This design was run with a modified .lib file in place of the original IHP SG13G2 PDK's. Gate delays, capacitances and power were changed (see the excerpt below), so these are not the results of the original IHP SG13G2. The PDK's .lef, .gds and wire RC files are unchanged.

$ cat config.mk
export PLATFORM = ihp-sg13g2
export DESIGN_NAME = sq8_shift_add
export DESIGN_NICKNAME = d
export VERILOG_FILES = /design/src/rtl/triple_checker_pkg.sv /design/src/rtl/triple_checker_sq8_shift_add.sv
export SDC_FILE = /design/constraint.sdc
export NUM_CORES = 1
export LEC_CHECK = 0
export BUFFER_PORTS_ARGS = -buffer_cell sg13g2_buf_2
export CAP_MARGIN = 0
export CORE_ASPECT_RATIO = 0.75
export CORE_MARGIN = 20
export CORE_UTILIZATION = 40
export CTS_BUF_LIST = sg13g2_buf_16
export DETAILED_ROUTE_END_ITERATION = 6
export LIB_FILES = /design/modified/sg13g2_stdcell_typ_1p20V_25C.lib
export PLACE_DENSITY_LB_ADDON = 0.05
export SYNTH_ARGS = -nofsm -noshare
export SYNTH_HDL_FRONTEND = slang
export SYNTH_SLANG_ARGS = --single-unit
$ cat constraint.sdc
create_clock -name clk -period 1.3 [get_ports clk]
set_input_delay 0.065 -clock clk [delete_from_list [all_inputs] [get_ports clk]]
set_output_delay 0.065 -clock clk [all_outputs]
set_load 0.03 [all_outputs]
$ cat src/rtl/triple_checker_pkg.sv
// ============================================================================
// triple_pkg : shared types and constants for the Pythagorean-triple checker
// Rev 1.0
// ============================================================================
`default_nettype none

package triple_pkg;

  localparam int TC_W         = 8;
  localparam int TC_SQ_CYCLES = 8;
  localparam int TC_SUM_W     = 2 * TC_W + 1;
  localparam int TC_SQ_W      = 2 * TC_W;
  localparam int TC_CNT_W     = $clog2(TC_SQ_CYCLES);

  typedef enum logic [2:0] {
    IDLE = 3'd0,
    SQ_X = 3'd1,
    SQ_Y = 3'd2,
    SQ_H = 3'd3,
    CMP  = 3'd4,
    DONE = 3'd5
  } tc_state_t;

endpackage

`default_nettype wire

$ cat src/rtl/triple_checker_sq8_shift_add.sv
// ============================================================================
// sq8_shift_add : sequential shift-add squarer, one multiplier bit per cycle, LSB first
// Rev 1.0
// ============================================================================
`default_nettype none

module sq8_shift_add
  import triple_pkg::*;
(
  input  wire logic               clk,
  input  wire logic               rst_n,
  input  wire logic               start,
  input  wire logic [TC_W-1:0]    operand,
  output logic                    done,
  output logic [TC_SQ_W-1:0]      result
);

  localparam logic [TC_CNT_W-1:0] c_last = TC_CNT_W'(TC_SQ_CYCLES - 1);

  logic                 r_busy;
  logic [TC_CNT_W-1:0]  r_cnt;
  logic [TC_SQ_W-1:0]   r_mcand;
  logic [TC_W-1:0]      r_mplier;
  logic [TC_SQ_W-1:0]   r_acc;
  logic [TC_SQ_W-1:0]   w_acc_next;

  assign w_acc_next = r_acc + (r_mplier[0] ? r_mcand : '0);

  // The final step's sum is exposed combinationally so the caller can latch it on the done edge.
  assign done   = r_busy && (r_cnt == c_last);
  assign result = w_acc_next;

  always_ff @(posedge clk or negedge rst_n) begin
    if (!rst_n) begin
      r_busy   <= 1'b0;
      r_cnt    <= '0;
      r_mcand  <= '0;
      r_mplier <= '0;
      r_acc    <= '0;
    end else if (start) begin
      r_busy   <= 1'b1;
      r_cnt    <= '0;
      r_mcand  <= {{(TC_SQ_W-TC_W){1'b0}}, operand};
      r_mplier <= operand;
      r_acc    <= '0;
    end else if (r_busy) begin
      r_acc    <= w_acc_next;
      r_mcand  <= r_mcand << 1;
      r_mplier <= r_mplier >> 1;
      r_cnt    <= r_cnt + 1'b1;
      if (r_cnt == c_last) begin
        r_busy <= 1'b0;
      end
    end
  end

endmodule

`default_nettype wire

$ cat ihp-sg13g2_excerpts/config.mk
# Some lines of ihp-sg13g2/config.mk
# A value set with ?= is a default, which the design's own settings replace.
export DONT_USE_CELLS += \
sg13g2_lgcp_1 \
sg13g2_sighold \
sg13g2_slgcp_1 \
sg13g2_dfrbp_2
export CORE_MARGIN ?= 17.5
export PLACE_DENSITY ?= 0.65
export MIN_ROUTING_LAYER    ?= Metal2
export MAX_ROUTING_LAYER    ?= Metal5
$ cat ihp-sg13g2_excerpts/tech.lef
# Some lines of ihp-sg13g2/lef/sg13g2_tech.lef
LAYER Metal1
  TYPE ROUTING ;
  DIRECTION HORIZONTAL ;
  PITCH 0.42 ;
  WIDTH 0.16 ;
END Metal1
LAYER Metal2
  TYPE ROUTING ;
  DIRECTION VERTICAL ;
  PITCH 0.48 ;
  WIDTH 0.20 ;
END Metal2
LAYER Metal3
  TYPE ROUTING ;
  DIRECTION HORIZONTAL ;
  PITCH 0.42 ;
  WIDTH 0.20 ;
END Metal3
LAYER Metal4
  TYPE ROUTING ;
  DIRECTION VERTICAL ;
  PITCH 0.48 ;
  WIDTH 0.20 ;
END Metal4
LAYER Metal5
  TYPE ROUTING ;
  DIRECTION HORIZONTAL ;
  PITCH 0.42 ;
  WIDTH 0.20 ;
END Metal5
# Some lines of ihp-sg13g2/lef/sg13g2_stdcell.lef
SITE CoreSite
  CLASS CORE ;
  SIZE 0.48 BY 3.78 ;
END CoreSite
$ cat ihp-sg13g2_excerpts/setRC.tcl
# Some lines of ihp-sg13g2/setRC.tcl
# Resistance in kohm and capacitance in pF, per um of wire. Final timing uses extracted values instead.
set_layer_rc -layer Metal2 -resistance 2.53519E-03 -capacitance 1.69121E-04
set_layer_rc -layer Metal3 -resistance 1.54329E-03 -capacitance 1.82832E-04
set_layer_rc -layer Metal4 -resistance 6.31424E-04 -capacitance 1.66454E-04
set_layer_rc -layer Metal5 -resistance 6.84051E-04 -capacitance 8.57431E-05
set_wire_rc -signal -resistance 2.07259E-03 -capacitance 1.73072E-04
set_wire_rc -clock -resistance 2.48603E-03 -capacitance 1.44812E-04
$ cat ihp-sg13g2_excerpts/modified/cells.lib
/* Modified .lib (not the original IHP SG13G2 values) */
/* Excerpt of the modified library that the flow read. It holds, for a selection of cell families,
   the type with the most instances after synthesis. Some cells of the worst setup path after layout
   are included. Some of that path's arcs have their delay table, with only the index points near
   the path's slews and loads. Of an arc's conditions, only those that set its delay on the path are
   kept. The other tables are samples, cut to their first index points. Everything else is left out.
   */
/* /design/modified/sg13g2_stdcell_typ_1p20V_25C.lib (modified) */
library (sg13g2_stdcell_typ_1p20V_25C) {
  delay_model : table_lookup;
  capacitive_load_unit (1,pf);
  leakage_power_unit : "1pW";
  time_unit : "1ns";
  voltage_unit : "1V";
  input_threshold_pct_fall : 50;
  input_threshold_pct_rise : 50;
  nom_voltage : 1.2;
  output_threshold_pct_fall : 50;
  output_threshold_pct_rise : 50;
  slew_lower_threshold_pct_fall : 20;
  slew_lower_threshold_pct_rise : 20;
  slew_upper_threshold_pct_fall : 80;
  slew_upper_threshold_pct_rise : 80;
  power_lut_template (POWER_7x7ds1) {
    variable_1 : input_transition_time;
    variable_2 : total_output_net_capacitance;
  }
  lu_table_template (TIMING_DELAY_7x7ds1) {
    variable_1 : input_net_transition;
    variable_2 : total_output_net_capacitance;
  }
  power_lut_template (passive_POWER_7x1ds1) {
    variable_1 : input_transition_time;
  }
  cell (sg13g2_a21oi_1) {
    area : 9.072;
    cell_leakage_power : 191.177;
    pin (Y) {
      direction : "output";
      function : "!((A1*A2)+B1)";
    }
    pin (A1) {
      direction : "input";
      capacitance : 0.00253169;
    }
    pin (A2) {
      direction : "input";
      capacitance : 0.00256157;
    }
    pin (B1) {
      direction : "input";
      capacitance : 0.00241776;
    }
  }
  cell (sg13g2_a22oi_1) {
    area : 10.8486;
    pin (Y) {
      direction : "output";
      function : "!((A1*A2)+(B1*B2))";
      timing () {
        related_pin : "A2";
        timing_sense : negative_unate;
        timing_type : combinational;
        when : "(A1 * B1)";
        cell_rise (TIMING_DELAY_7x7ds1) {
          index_1 ("0.0186, 0.0966");
          index_2 ("0.001, 0.0234");
          values ( \
            "0.049727, 0.155658", \
            "0.0740641, 0.18302" \
          );
        }
      }
    }
    pin (A1) {
      direction : "input";
      capacitance : 0.00260703;
    }
    pin (A2) {
      direction : "input";
      capacitance : 0.00260038;
    }
    pin (B1) {
      direction : "input";
      capacitance : 0.00255181;
    }
    pin (B2) {
      direction : "input";
      capacitance : 0.00253293;
    }
  }
  cell (sg13g2_and2_1) {
    area : 9.072;
    cell_leakage_power : 133.482;
    pin (X) {
      direction : "output";
      function : "(A*B)";
      timing () {
        related_pin : "A";
        timing_sense : positive_unate;
        timing_type : combinational;
        cell_rise (TIMING_DELAY_7x7ds1) {
          index_1 ("0.0186, 0.0966");
          index_2 ("0.001, 0.0234, 0.039");
          values ( \
            "0.0901646, 0.183712, 0.243148", \
            "0.133943, 0.228813, 0.288146" \
          );
        }
      }
    }
    pin (A) {
      direction : "input";
      capacitance : 0.00170352;
    }
    pin (B) {
      direction : "input";
      capacitance : 0.0016992;
    }
  }
  cell (sg13g2_buf_1) {
    area : 7.2576;
    cell_leakage_power : 169.888;
    pin (X) {
      direction : "output";
      function : "A";
    }
    pin (A) {
      direction : "input";
      capacitance : 0.00181071;
    }
  }
  cell (sg13g2_buf_8) {
    area : 23.5872;
    pin (X) {
      direction : "output";
      function : "A";
      timing () {
        related_pin : "A";
        timing_sense : positive_unate;
        timing_type : combinational;
        cell_rise (TIMING_DELAY_7x7ds1) {
          index_1 ("0.0966, 0.174");
          index_2 ("0.001, 0.1872");
          values ( \
            "0.13115, 0.234773", \
            "0.165586, 0.271958" \
          );
        }
      }
    }
    pin (A) {
      direction : "input";
      capacitance : 0.00685262;
    }
  }
  cell (sg13g2_dfrbpq_1) {
    area : 48.9888;
    cell_leakage_power : 459.464;
    pin (Q) {
      direction : "output";
      function : "IQ";
    }
    pin (CLK) {
      direction : "input";
      capacitance : 0.00216035;
      internal_power () {
        rise_power (passive_POWER_7x1ds1) {
          index_1 ("0.0186, 0.0966, 0.174");
          values ( \
            "0.0121515, 0.0117266, 0.0117556" \
          );
        }
      }
    }
    pin (D) {
      direction : "input";
      capacitance : 0.0011073;
    }
    pin (RESET_B) {
      direction : "input";
      capacitance : 0.00396759;
    }
    ff (IQ,IQN) {
      clear : "RESET_B'";
      clocked_on : "CLK";
      next_state : "D";
    }
  }
  cell (sg13g2_dfrbpq_2) {
    area : 50.8032;
    pin (Q) {
      direction : "output";
      function : "IQ";
      timing () {
        related_pin : "CLK";
        timing_sense : non_unate;
        timing_type : rising_edge;
        cell_fall (TIMING_DELAY_7x7ds1) {
          index_1 ("0.0186, 0.0966, 0.174");
          index_2 ("0.001, 0.0468");
          values ( \
            "0.16346, 0.224586", \
            "0.200286, 0.261341", \
            "0.225094, 0.286144" \
          );
        }
      }
    }
    pin (CLK) {
      direction : "input";
      capacitance : 0.00216767;
    }
    pin (D) {
      direction : "input";
      capacitance : 0.00111016;
    }
    pin (RESET_B) {
      direction : "input";
      capacitance : 0.00400196;
    }
    ff (IQ,IQN) {
      clear : "RESET_B'";
      clocked_on : "CLK";
      next_state : "D";
    }
  }
  cell (sg13g2_inv_1) {
    area : 5.4432;
    cell_leakage_power : 66.7834;
    pin (Y) {
      direction : "output";
      function : "!(A)";
    }
    pin (A) {
      direction : "input";
      capacitance : 0.00263805;
    }
  }
  cell (sg13g2_inv_2) {
    area : 7.2576;
    pin (Y) {
      direction : "output";
      function : "!(A)";
      timing () {
        related_pin : "A";
        timing_sense : negative_unate;
        timing_type : combinational;
        cell_fall (TIMING_DELAY_7x7ds1) {
          index_1 ("0.0186, 0.0966");
          index_2 ("0.001, 0.0468");
          values ( \
            "0.0243969, 0.10105", \
            "0.0482475, 0.165321" \
          );
        }
      }
    }
    pin (A) {
      direction : "input";
      capacitance : 0.00522089;
    }
  }
  cell (sg13g2_mux2_1) {
    area : 18.144;
    cell_leakage_power : 322.704;
    pin (X) {
      direction : "output";
      function : "(!S*A0)+(S*A1)";
      timing () {
        related_pin : "A0";
        timing_sense : positive_unate;
        timing_type : combinational;
        cell_rise (TIMING_DELAY_7x7ds1) {
          index_1 ("0.0186, 0.0966, 0.174");
          index_2 ("0.001, 0.0234");
          values ( \
            "0.0723191, 0.136964", \
            "0.104828, 0.169777", \
            "0.12695, 0.192716" \
          );
        }
      }
      internal_power () {
        related_pin : "S";
        rise_power (POWER_7x7ds1) {
          index_1 ("0.0186, 0.0966, 0.174");
          index_2 ("0.001, 0.0234");
          values ( \
            "0.0170643, 0.0177799", \
            "0.0168926, 0.0175719", \
            "0.016834, 0.0173801" \
          );
        }
      }
    }
    pin (A0) {
      direction : "input";
      capacitance : 0.00189077;
    }
    pin (A1) {
      direction : "input";
      capacitance : 0.00196153;
    }
    pin (S) {
      direction : "input";
      capacitance : 0.00343421;
    }
  }
  cell (sg13g2_nand2_1) {
    area : 7.2576;
    cell_leakage_power : 95.0574;
    pin (Y) {
      direction : "output";
      function : "!(A*B)";
      timing () {
        related_pin : "A";
        timing_sense : negative_unate;
        timing_type : combinational;
        cell_rise (TIMING_DELAY_7x7ds1) {
          index_1 ("0.0186, 0.0966");
          index_2 ("0.001, 0.0234, 0.039");
          values ( \
            "0.0209006, 0.0799115, 0.119688", \
            "0.0402092, 0.119152, 0.160348" \
          );
        }
      }
      internal_power () {
        related_pin : "B";
        rise_power (POWER_7x7ds1) {
          index_1 ("0.0186, 0.0966, 0.174");
          index_2 ("0.001, 0.0234, 0.039");
          values ( \
            "0.00318413, 0.00342496, 0.00338467", \
            "0.00293511, 0.00320275, 0.00321124", \
            "0.00312502, 0.00310209, 0.00316267" \
          );
        }
      }
    }
    pin (A) {
      direction : "input";
      capacitance : 0.00225103;
    }
    pin (B) {
      direction : "input";
      capacitance : 0.00232293;
    }
  }
  cell (sg13g2_nor2_1) {
    area : 7.2576;
    cell_leakage_power : 86.2404;
    pin (Y) {
      direction : "output";
      function : "!(A+B)";
    }
    pin (A) {
      direction : "input";
      capacitance : 0.00218929;
    }
    pin (B) {
      direction : "input";
      capacitance : 0.00210172;
    }
  }
  cell (sg13g2_nor3_2) {
    area : 16.3296;
    pin (Y) {
      direction : "output";
      function : "!(A+B+C)";
      timing () {
        related_pin : "B";
        timing_sense : negative_unate;
        timing_type : combinational;
        cell_fall (TIMING_DELAY_7x7ds1) {
          index_1 ("0.0966, 0.174, 0.3294");
          index_2 ("0.001, 0.0468");
          values ( \
            "0.0652054, 0.154868", \
            "0.0837588, 0.198886", \
            "0.108478, 0.265396" \
          );
        }
      }
    }
    pin (A) {
      direction : "input";
      capacitance : 0.00414698;
    }
    pin (B) {
      direction : "input";
      capacitance : 0.0041413;
    }
    pin (C) {
      direction : "input";
      capacitance : 0.00401173;
    }
  }
  cell (sg13g2_o21ai_1) {
    area : 9.072;
    cell_leakage_power : 158.3;
    pin (Y) {
      direction : "output";
      function : "!((A1+A2)*B1)";
      timing () {
        related_pin : "A1";
        timing_sense : negative_unate;
        timing_type : combinational;
        cell_fall (TIMING_DELAY_7x7ds1) {
          index_1 ("0.0186, 0.0966");
          index_2 ("0.001, 0.0234, 0.039");
          values ( \
            "0.0662701, 0.202179, 0.294717", \
            "0.104693, 0.252474, 0.345681" \
          );
        }
      }
    }
    pin (A1) {
      direction : "input";
      capacitance : 0.00232637;
    }
    pin (A2) {
      direction : "input";
      capacitance : 0.00230501;
    }
    pin (B1) {
      direction : "input";
      capacitance : 0.00221464;
    }
  }
  cell (sg13g2_or3_1) {
    area : 12.7008;
    cell_leakage_power : 178.008;
    pin (X) {
      direction : "output";
      function : "(A+B+C)";
      timing () {
        related_pin : "A";
        timing_sense : positive_unate;
        timing_type : combinational;
        cell_rise (TIMING_DELAY_7x7ds1) {
          index_1 ("0.0186, 0.0966");
          index_2 ("0.001, 0.0234");
          values ( \
            "0.0645564, 0.132197", \
            "0.105442, 0.173477" \
          );
        }
      }
    }
    pin (A) {
      direction : "input";
      capacitance : 0.00241263;
    }
    pin (B) {
      direction : "input";
      capacitance : 0.0023507;
    }
    pin (C) {
      direction : "input";
      capacitance : 0.00223486;
    }
  }
  cell (sg13g2_xnor2_1) {
    area : 14.5152;
    cell_leakage_power : 321.366;
    pin (Y) {
      direction : "output";
      function : "!(A^B)";
      timing () {
        related_pin : "B";
        timing_sense : positive_unate;
        timing_type : combinational;
        when : "A";
        cell_rise (TIMING_DELAY_7x7ds1) {
          index_1 ("0.0966, 0.174");
          index_2 ("0.001, 0.0234");
          values ( \
            "0.111367, 0.187215", \
            "0.135064, 0.211903" \
          );
        }
      }
    }
    pin (A) {
      direction : "input";
      capacitance : 0.00483474;
    }
    pin (B) {
      direction : "input";
      capacitance : 0.00437595;
    }
  }
}
Results with the modified .lib:
-- Use of the excerpt's cells after synthesis
- cells by type (library cell ; number ; area of all instances (um2)):
    nand2_1 ; 56 ; 406.4
    dfrbpq_1 ; 44 ; 2155.5
    nor2_1 ; 39 ; 283.0
    a21oi_1 ; 27 ; 244.9
    o21ai_1 ; 26 ; 235.9
    mux2_1 ; 24 ; 435.5
    xnor2_1 ; 24 ; 348.4
    inv_1 ; 16 ; 87.1
    buf_1 ; 12 ; 87.1
    and2_1 ; 9 ; 81.6
    buf_8 ; 4 ; 94.3
    or3_1 ; 3 ; 38.1
    a22oi_1 ; 3 ; 32.5
    inv_2 ; 2 ; 14.5
    nor3_2 ; 1 ; 16.3
    types not in the excerpt (20) ; 87 ; 1057.8
    all cells ; 377 ; 5619.1

-- Worst setup path after layout, arc by arc
Extracted parasitics: loads include the wires, and delays are computed at the effective capacitance, not at the whole load.
- kind: reg2out
- launch clock arrival: 0.2229 ns
- arcs (library cell ; pins ; edges ; wire delay to the input (ns) ; input slew (ns) ; load capacitance (pF) ; cell delay (ns) ; output arrival (ns)):
    dfrbpq_2 ; CLK -> Q ; rise -> fall ; 0.0000 ; 0.0313 ; 0.0129 ; 0.1853 ; 0.4082
    a22oi_1 ; A2 -> Y ; fall -> rise ; 0.0001 ; 0.0323 ; 0.0060 ; 0.0776 ; 0.4859
    o21ai_1 ; A1 -> Y ; rise -> fall ; 0.0000 ; 0.0719 ; 0.0081 ; 0.1380 ; 0.6238
    a221oi_1 ; A2 -> Y ; fall -> rise ; 0.0001 ; 0.0977 ; 0.0123 ; 0.2026 ; 0.8266
    nor3_2 ; B -> Y ; rise -> fall ; 0.0002 ; 0.1726 ; 0.0123 ; 0.1118 ; 0.9385
    o21ai_1 ; A2 -> Y ; fall -> rise ; 0.0002 ; 0.0714 ; 0.0113 ; 0.2190 ; 1.1577
    buf_1 ; A -> X ; rise -> rise ; 0.0002 ; 0.2084 ; 0.0092 ; 0.1888 ; 1.3468
    inv_2 ; A -> Y ; rise -> fall ; 0.0001 ; 0.0716 ; 0.0071 ; 0.0544 ; 1.4013
    a221oi_1 ; A1 -> Y ; fall -> rise ; 0.0000 ; 0.0358 ; 0.0060 ; 0.1279 ; 1.5292
    xnor2_1 ; B -> Y ; rise -> rise ; 0.0001 ; 0.1143 ; 0.0081 ; 0.1408 ; 1.6701
    buf_8 ; A -> X ; rise -> rise ; 0.0001 ; 0.1166 ; 0.0336 ; 0.1581 ; 1.8283
- data arrival time: 1.8288 ns
- data required time: 1.2350 ns
- setup slack: -0.5938 ns

Results with the modified .lib:
==> impl_summary.log <==
[metrics] number of buffers inserted by port buffering: 27
[metrics] post-synth top area share: 38.4%
[metrics] type of destination of the critical path: primary output
[metrics] max-capacitance violation count: 0
[metrics] clock sink count: 44
[metrics] final number of hold-violating endpoints: 0
[metrics] Core Region: 0.0134 mm^2
[metrics] via count of the first global-routing pass: 3265
[metrics] crit path setup slack, layout: -0.594 ns
[metrics] violation count after the first detailed-routing iteration: 142
[metrics] boundary pin count: 28
[metrics] die width: 177 um
[metrics] Total Routed Length: 12400 um
[metrics] HP Class: input pin to flop
[metrics] setup violation total in the final timing report: 25
[metrics] DRC: 0
[metrics] number of tap instances: 0
[metrics] required time reported for the critical path endpoint: 1.24 ns
[metrics] final standard cell utilization of the core: 57.5%
[metrics] library cells used by synthesis: 35
[metrics] dpl hpwl: 9250 um
[metrics] Nets: 559
[metrics] total track usage: 6.83%
[metrics] crit start category: flop
[metrics] synthesis-stage register bit count: 44
[metrics] Area Overhead vs Synth: 37.0%
[metrics] count of yosys warnings during synthesis: 1
[metrics] clock insertion delay at the later pin of the skew report: 0.23 ns
[metrics] highest ir drop seen on vdd: 8690 uV
[metrics] Remaining Overflow, GRT: 0
[metrics] post-route clock period utilization: 146%
[metrics] Static Leakage: 476 nW
[metrics] Vias/cell: 5.58
[metrics] Sequential cell area: 0.00218 mm^2
[metrics] power density over cell area: 644 mW/mm^2
[metrics] arrival time of data at the critical path endpoint: 1.83 ns
[metrics] clock-pin slew of the registers on the worst-case setup and hold paths: 0.03 ns
[metrics] routed vias: 3080
[metrics] violations in the final reports: negative setup slack
[metrics] height of the chip: 143 um
[metrics] Max Fclk: 528 MHz
[metrics] max-fanout violation count: 0
[metrics] number of antenna violations at the first check in global routing: 0
[metrics] root buffer selected by CTS: buf_16
[metrics] cell area after synthesis: 0.00562 mm^2
[metrics] outcome: complete, but fails checks
[metrics] RePlAce Congestion: 0.474
[metrics] RSZ-0062 raised after global routing: yes
[metrics] Final Total Pwr: 4.96 mW
[metrics] largest buffer count on any clock path: 2
[metrics] Max Clock Skew: 0.00466 ns
[metrics] Synth area leader: dfrbpq_1
[metrics] TritonCTS clock tree: built
[metrics] Final Max Slew Viols: 0
[metrics] minimum clock period after layout: 1.89 ns
[metrics] Avg Inst Size Synth: 14.9 um^2
[metrics] Std-Cell Rows: 26
[metrics] post-synthesis sequential area ratio: 38.4%
[metrics] CTS buffer count: 9
[metrics] largest net degree at the start of global routing: 9
[metrics] wire length per cell after detailed routing: 22.5 um
[metrics] top_reg_cell synth: dfrbpq_1
[metrics] worst slew pin tran: 0.295 ns
[metrics] number of iterations in the first detailed-routing pass: 4
[metrics] maximum fanout along the worst path: 3
[metrics] cell count after synthesis: 377
[metrics] area of the multi-input gates: 0.00316 mm^2
[metrics] initial cell density of the core: 41.9%
[metrics] kind of critical path: flop to primary output
[metrics] count of antenna-violating nets left after detailed routing: 0
[metrics] Syn Nets: 388
[metrics] fraction of final layout cells with drive strength greater than 1: 19.9%
[metrics] die area: 0.0252 mm^2
[metrics] largest cells by area after synthesis: dfrbpq_1 38%, mux2_1 7.7%, nand2_1 7.2%, xnor2_1 6.2%, nor2_1 5.0%
[metrics] Layout fillers: 765
[metrics] wire length of the first global-routing pass: 19500 um
[metrics] max_slew headroom: 88.3%
[metrics] H-tree levels: 3
[metrics] count of inserted antenna diode cells: 0
[per-layer routing]
metal	up-vias	GRT usage, %	routed length (um)
Metal1	1657	-	-
Metal5	-	0	0
Metal4	0	0	272
Metal3	40	12.2	5960
Metal2	1383	15.5	6200
[final timing paths]
kind	start	endpoint	slack, ns	cells past startpoint
max	r_mcand[1]$_DFFE_PN0P_	result[15]	-0.59	10
min	operand[6]	r_mplier[6]$_DFFE_PN0P_	0.05	2
max reg2reg	r_mcand[1]$_DFFE_PN0P_	r_acc[15]$_DFFE_PN0P_	-0.46	11
min reg2reg	r_mcand[15]$_DFFE_PN0P_	r_mcand[15]$_DFFE_PN0P_	0.31	2
max in group asynchronous	rst_n	r_acc[9]$_DFFE_PN0P_	0.66	3
min in group asynchronous	rst_n	r_acc[0]$_DFFE_PN0P_	0.16	1
[logic make-up (layout without fill, tap and decap cells)]
| group | after synthesis | count (layout) | share of synthesized area, % |
|---|---|---|---|
| AOI/OAI and AO/OA | 76 | 76 | 14.0 |
| xor gates and xnor gates | 37 | 37 | 9.56 |
| muxes | 24 | 24 | 7.75 |
| buffers and inverters | 42 | 217 | 6.97 |
| and+or+nand+nor | 154 | 154 | 23.3 |
| DFF | 44 | 44 | 38.4 |
[where the power goes]
part	switching (mW)	internal [mW]	total (mW)
clock network	0.415	1.28	1.69
logic	0.391	0.656	1.05
registers	0.0597	2.16	2.22
[metrics by stage]
stage	setup WS, ns	TNS [ns]	cell area (um^2)	cells	hold slack, ns
floorplan	-0.119	-0.358	5670	377	0.160
detailed placement	-0.398	-3.69	6570	512	0.282
CTS	-0.587	-7.14	7550	553	0.0396
finish	-0.594	-8.25	7700	552	0.0531
global placement	-0.369	-3.28	6570	512	0.280
global route	-0.767	-11.83	7700	552	0.0424
[synthesized netlist by cell type, types with 2 or more instances]
library cell and number:
a22oi_1 3, mux2_1 24, nor2_1 39, or4_1 2, inv_1 16, buf_1 12
and2_1 9, buf_2 2, buf_8 4, nand3_1 16, nor4_1 2, nand2b_1 3
buf_4 5, nor3_1 6, a21o_1 9, a221oi_1 10, o21ai_1 26, and3_1 4
nor4_2 2, inv_2 2, nor2b_1 5, xnor2_1 24, dfrbpq_1 44, nand2_1 56
or3_1 3, nor2_2 2, a21oi_1 27, xor2_1 13
[placed cells by master, fill, tap and decap left out, types with 2 or more instances in the layout]
cell / synthesis / routed
mux2_1: 24 / 24
a21oi_2: 1 / 7
a21o_1: 9 / 9
inv_1: 16 / 19
inv_2: 2 / 5
nor2b_1: 5 / 5
nand2b_1: 3 / 3
xor2_1: 13 / 13
buf_1: 12 / 127
nor2_1: 39 / 31
xnor2_1: 24 / 24
dfrbpq_2: 0 / 14
buf_16: 0 / 9
or3_1: 3 / 3
or4_1: 2 / 2
nor3_1: 6 / 5
buf_4: 5 / 2
a221oi_1: 10 / 10
and2_1: 9 / 9
o21ai_1: 26 / 26
nand3_1: 16 / 16
nor2_2: 2 / 10
a21oi_1: 27 / 21
and3_1: 4 / 4
nor4_2: 2 / 3
nand2_2: 0 / 3
nor3_2: 1 / 2
dfrbpq_1: 44 / 30
buf_8: 4 / 24
a22oi_1: 3 / 3
nand2_1: 56 / 53
buf_2: 2 / 30
[registers in the layout, indices dropped and copies added (netlist names)]
signal,count
r_cnt,3
r_acc,16
r_mplier,8
r_mcand,16
r_busy,1
[area by class of cell]
cell class                      count  area share [%]
Timing Repair Buffer              183            23.2
Clock buffer                        9            5.30
Multi-Input combinational cell    291            41.1
Clock inverter                      6           0.424
Inverter                           19            1.63
Sequential cell                    44            28.3
[worst max-delay path, cell delays in order (launching register included)]
cell	delay [ns]
dfrbpq_2	0.19
a22oi_1	0.08
o21ai_1	0.14
a221oi_1	0.20
nor3_2	0.11
o21ai_1	0.22
buf_1	0.19
inv_2	0.05
a221oi_1	0.13
xnor2_1	0.14
buf_8	0.16
[what timing repair did]
action	CTS	global route
pin swaps	40	43
endpoints found under the setup margin	27	30
setup buffers	30	11
cloned	0	0
hold buffers	0	0
resized for setup	53	34
Power figures use the tool's default switching activity.
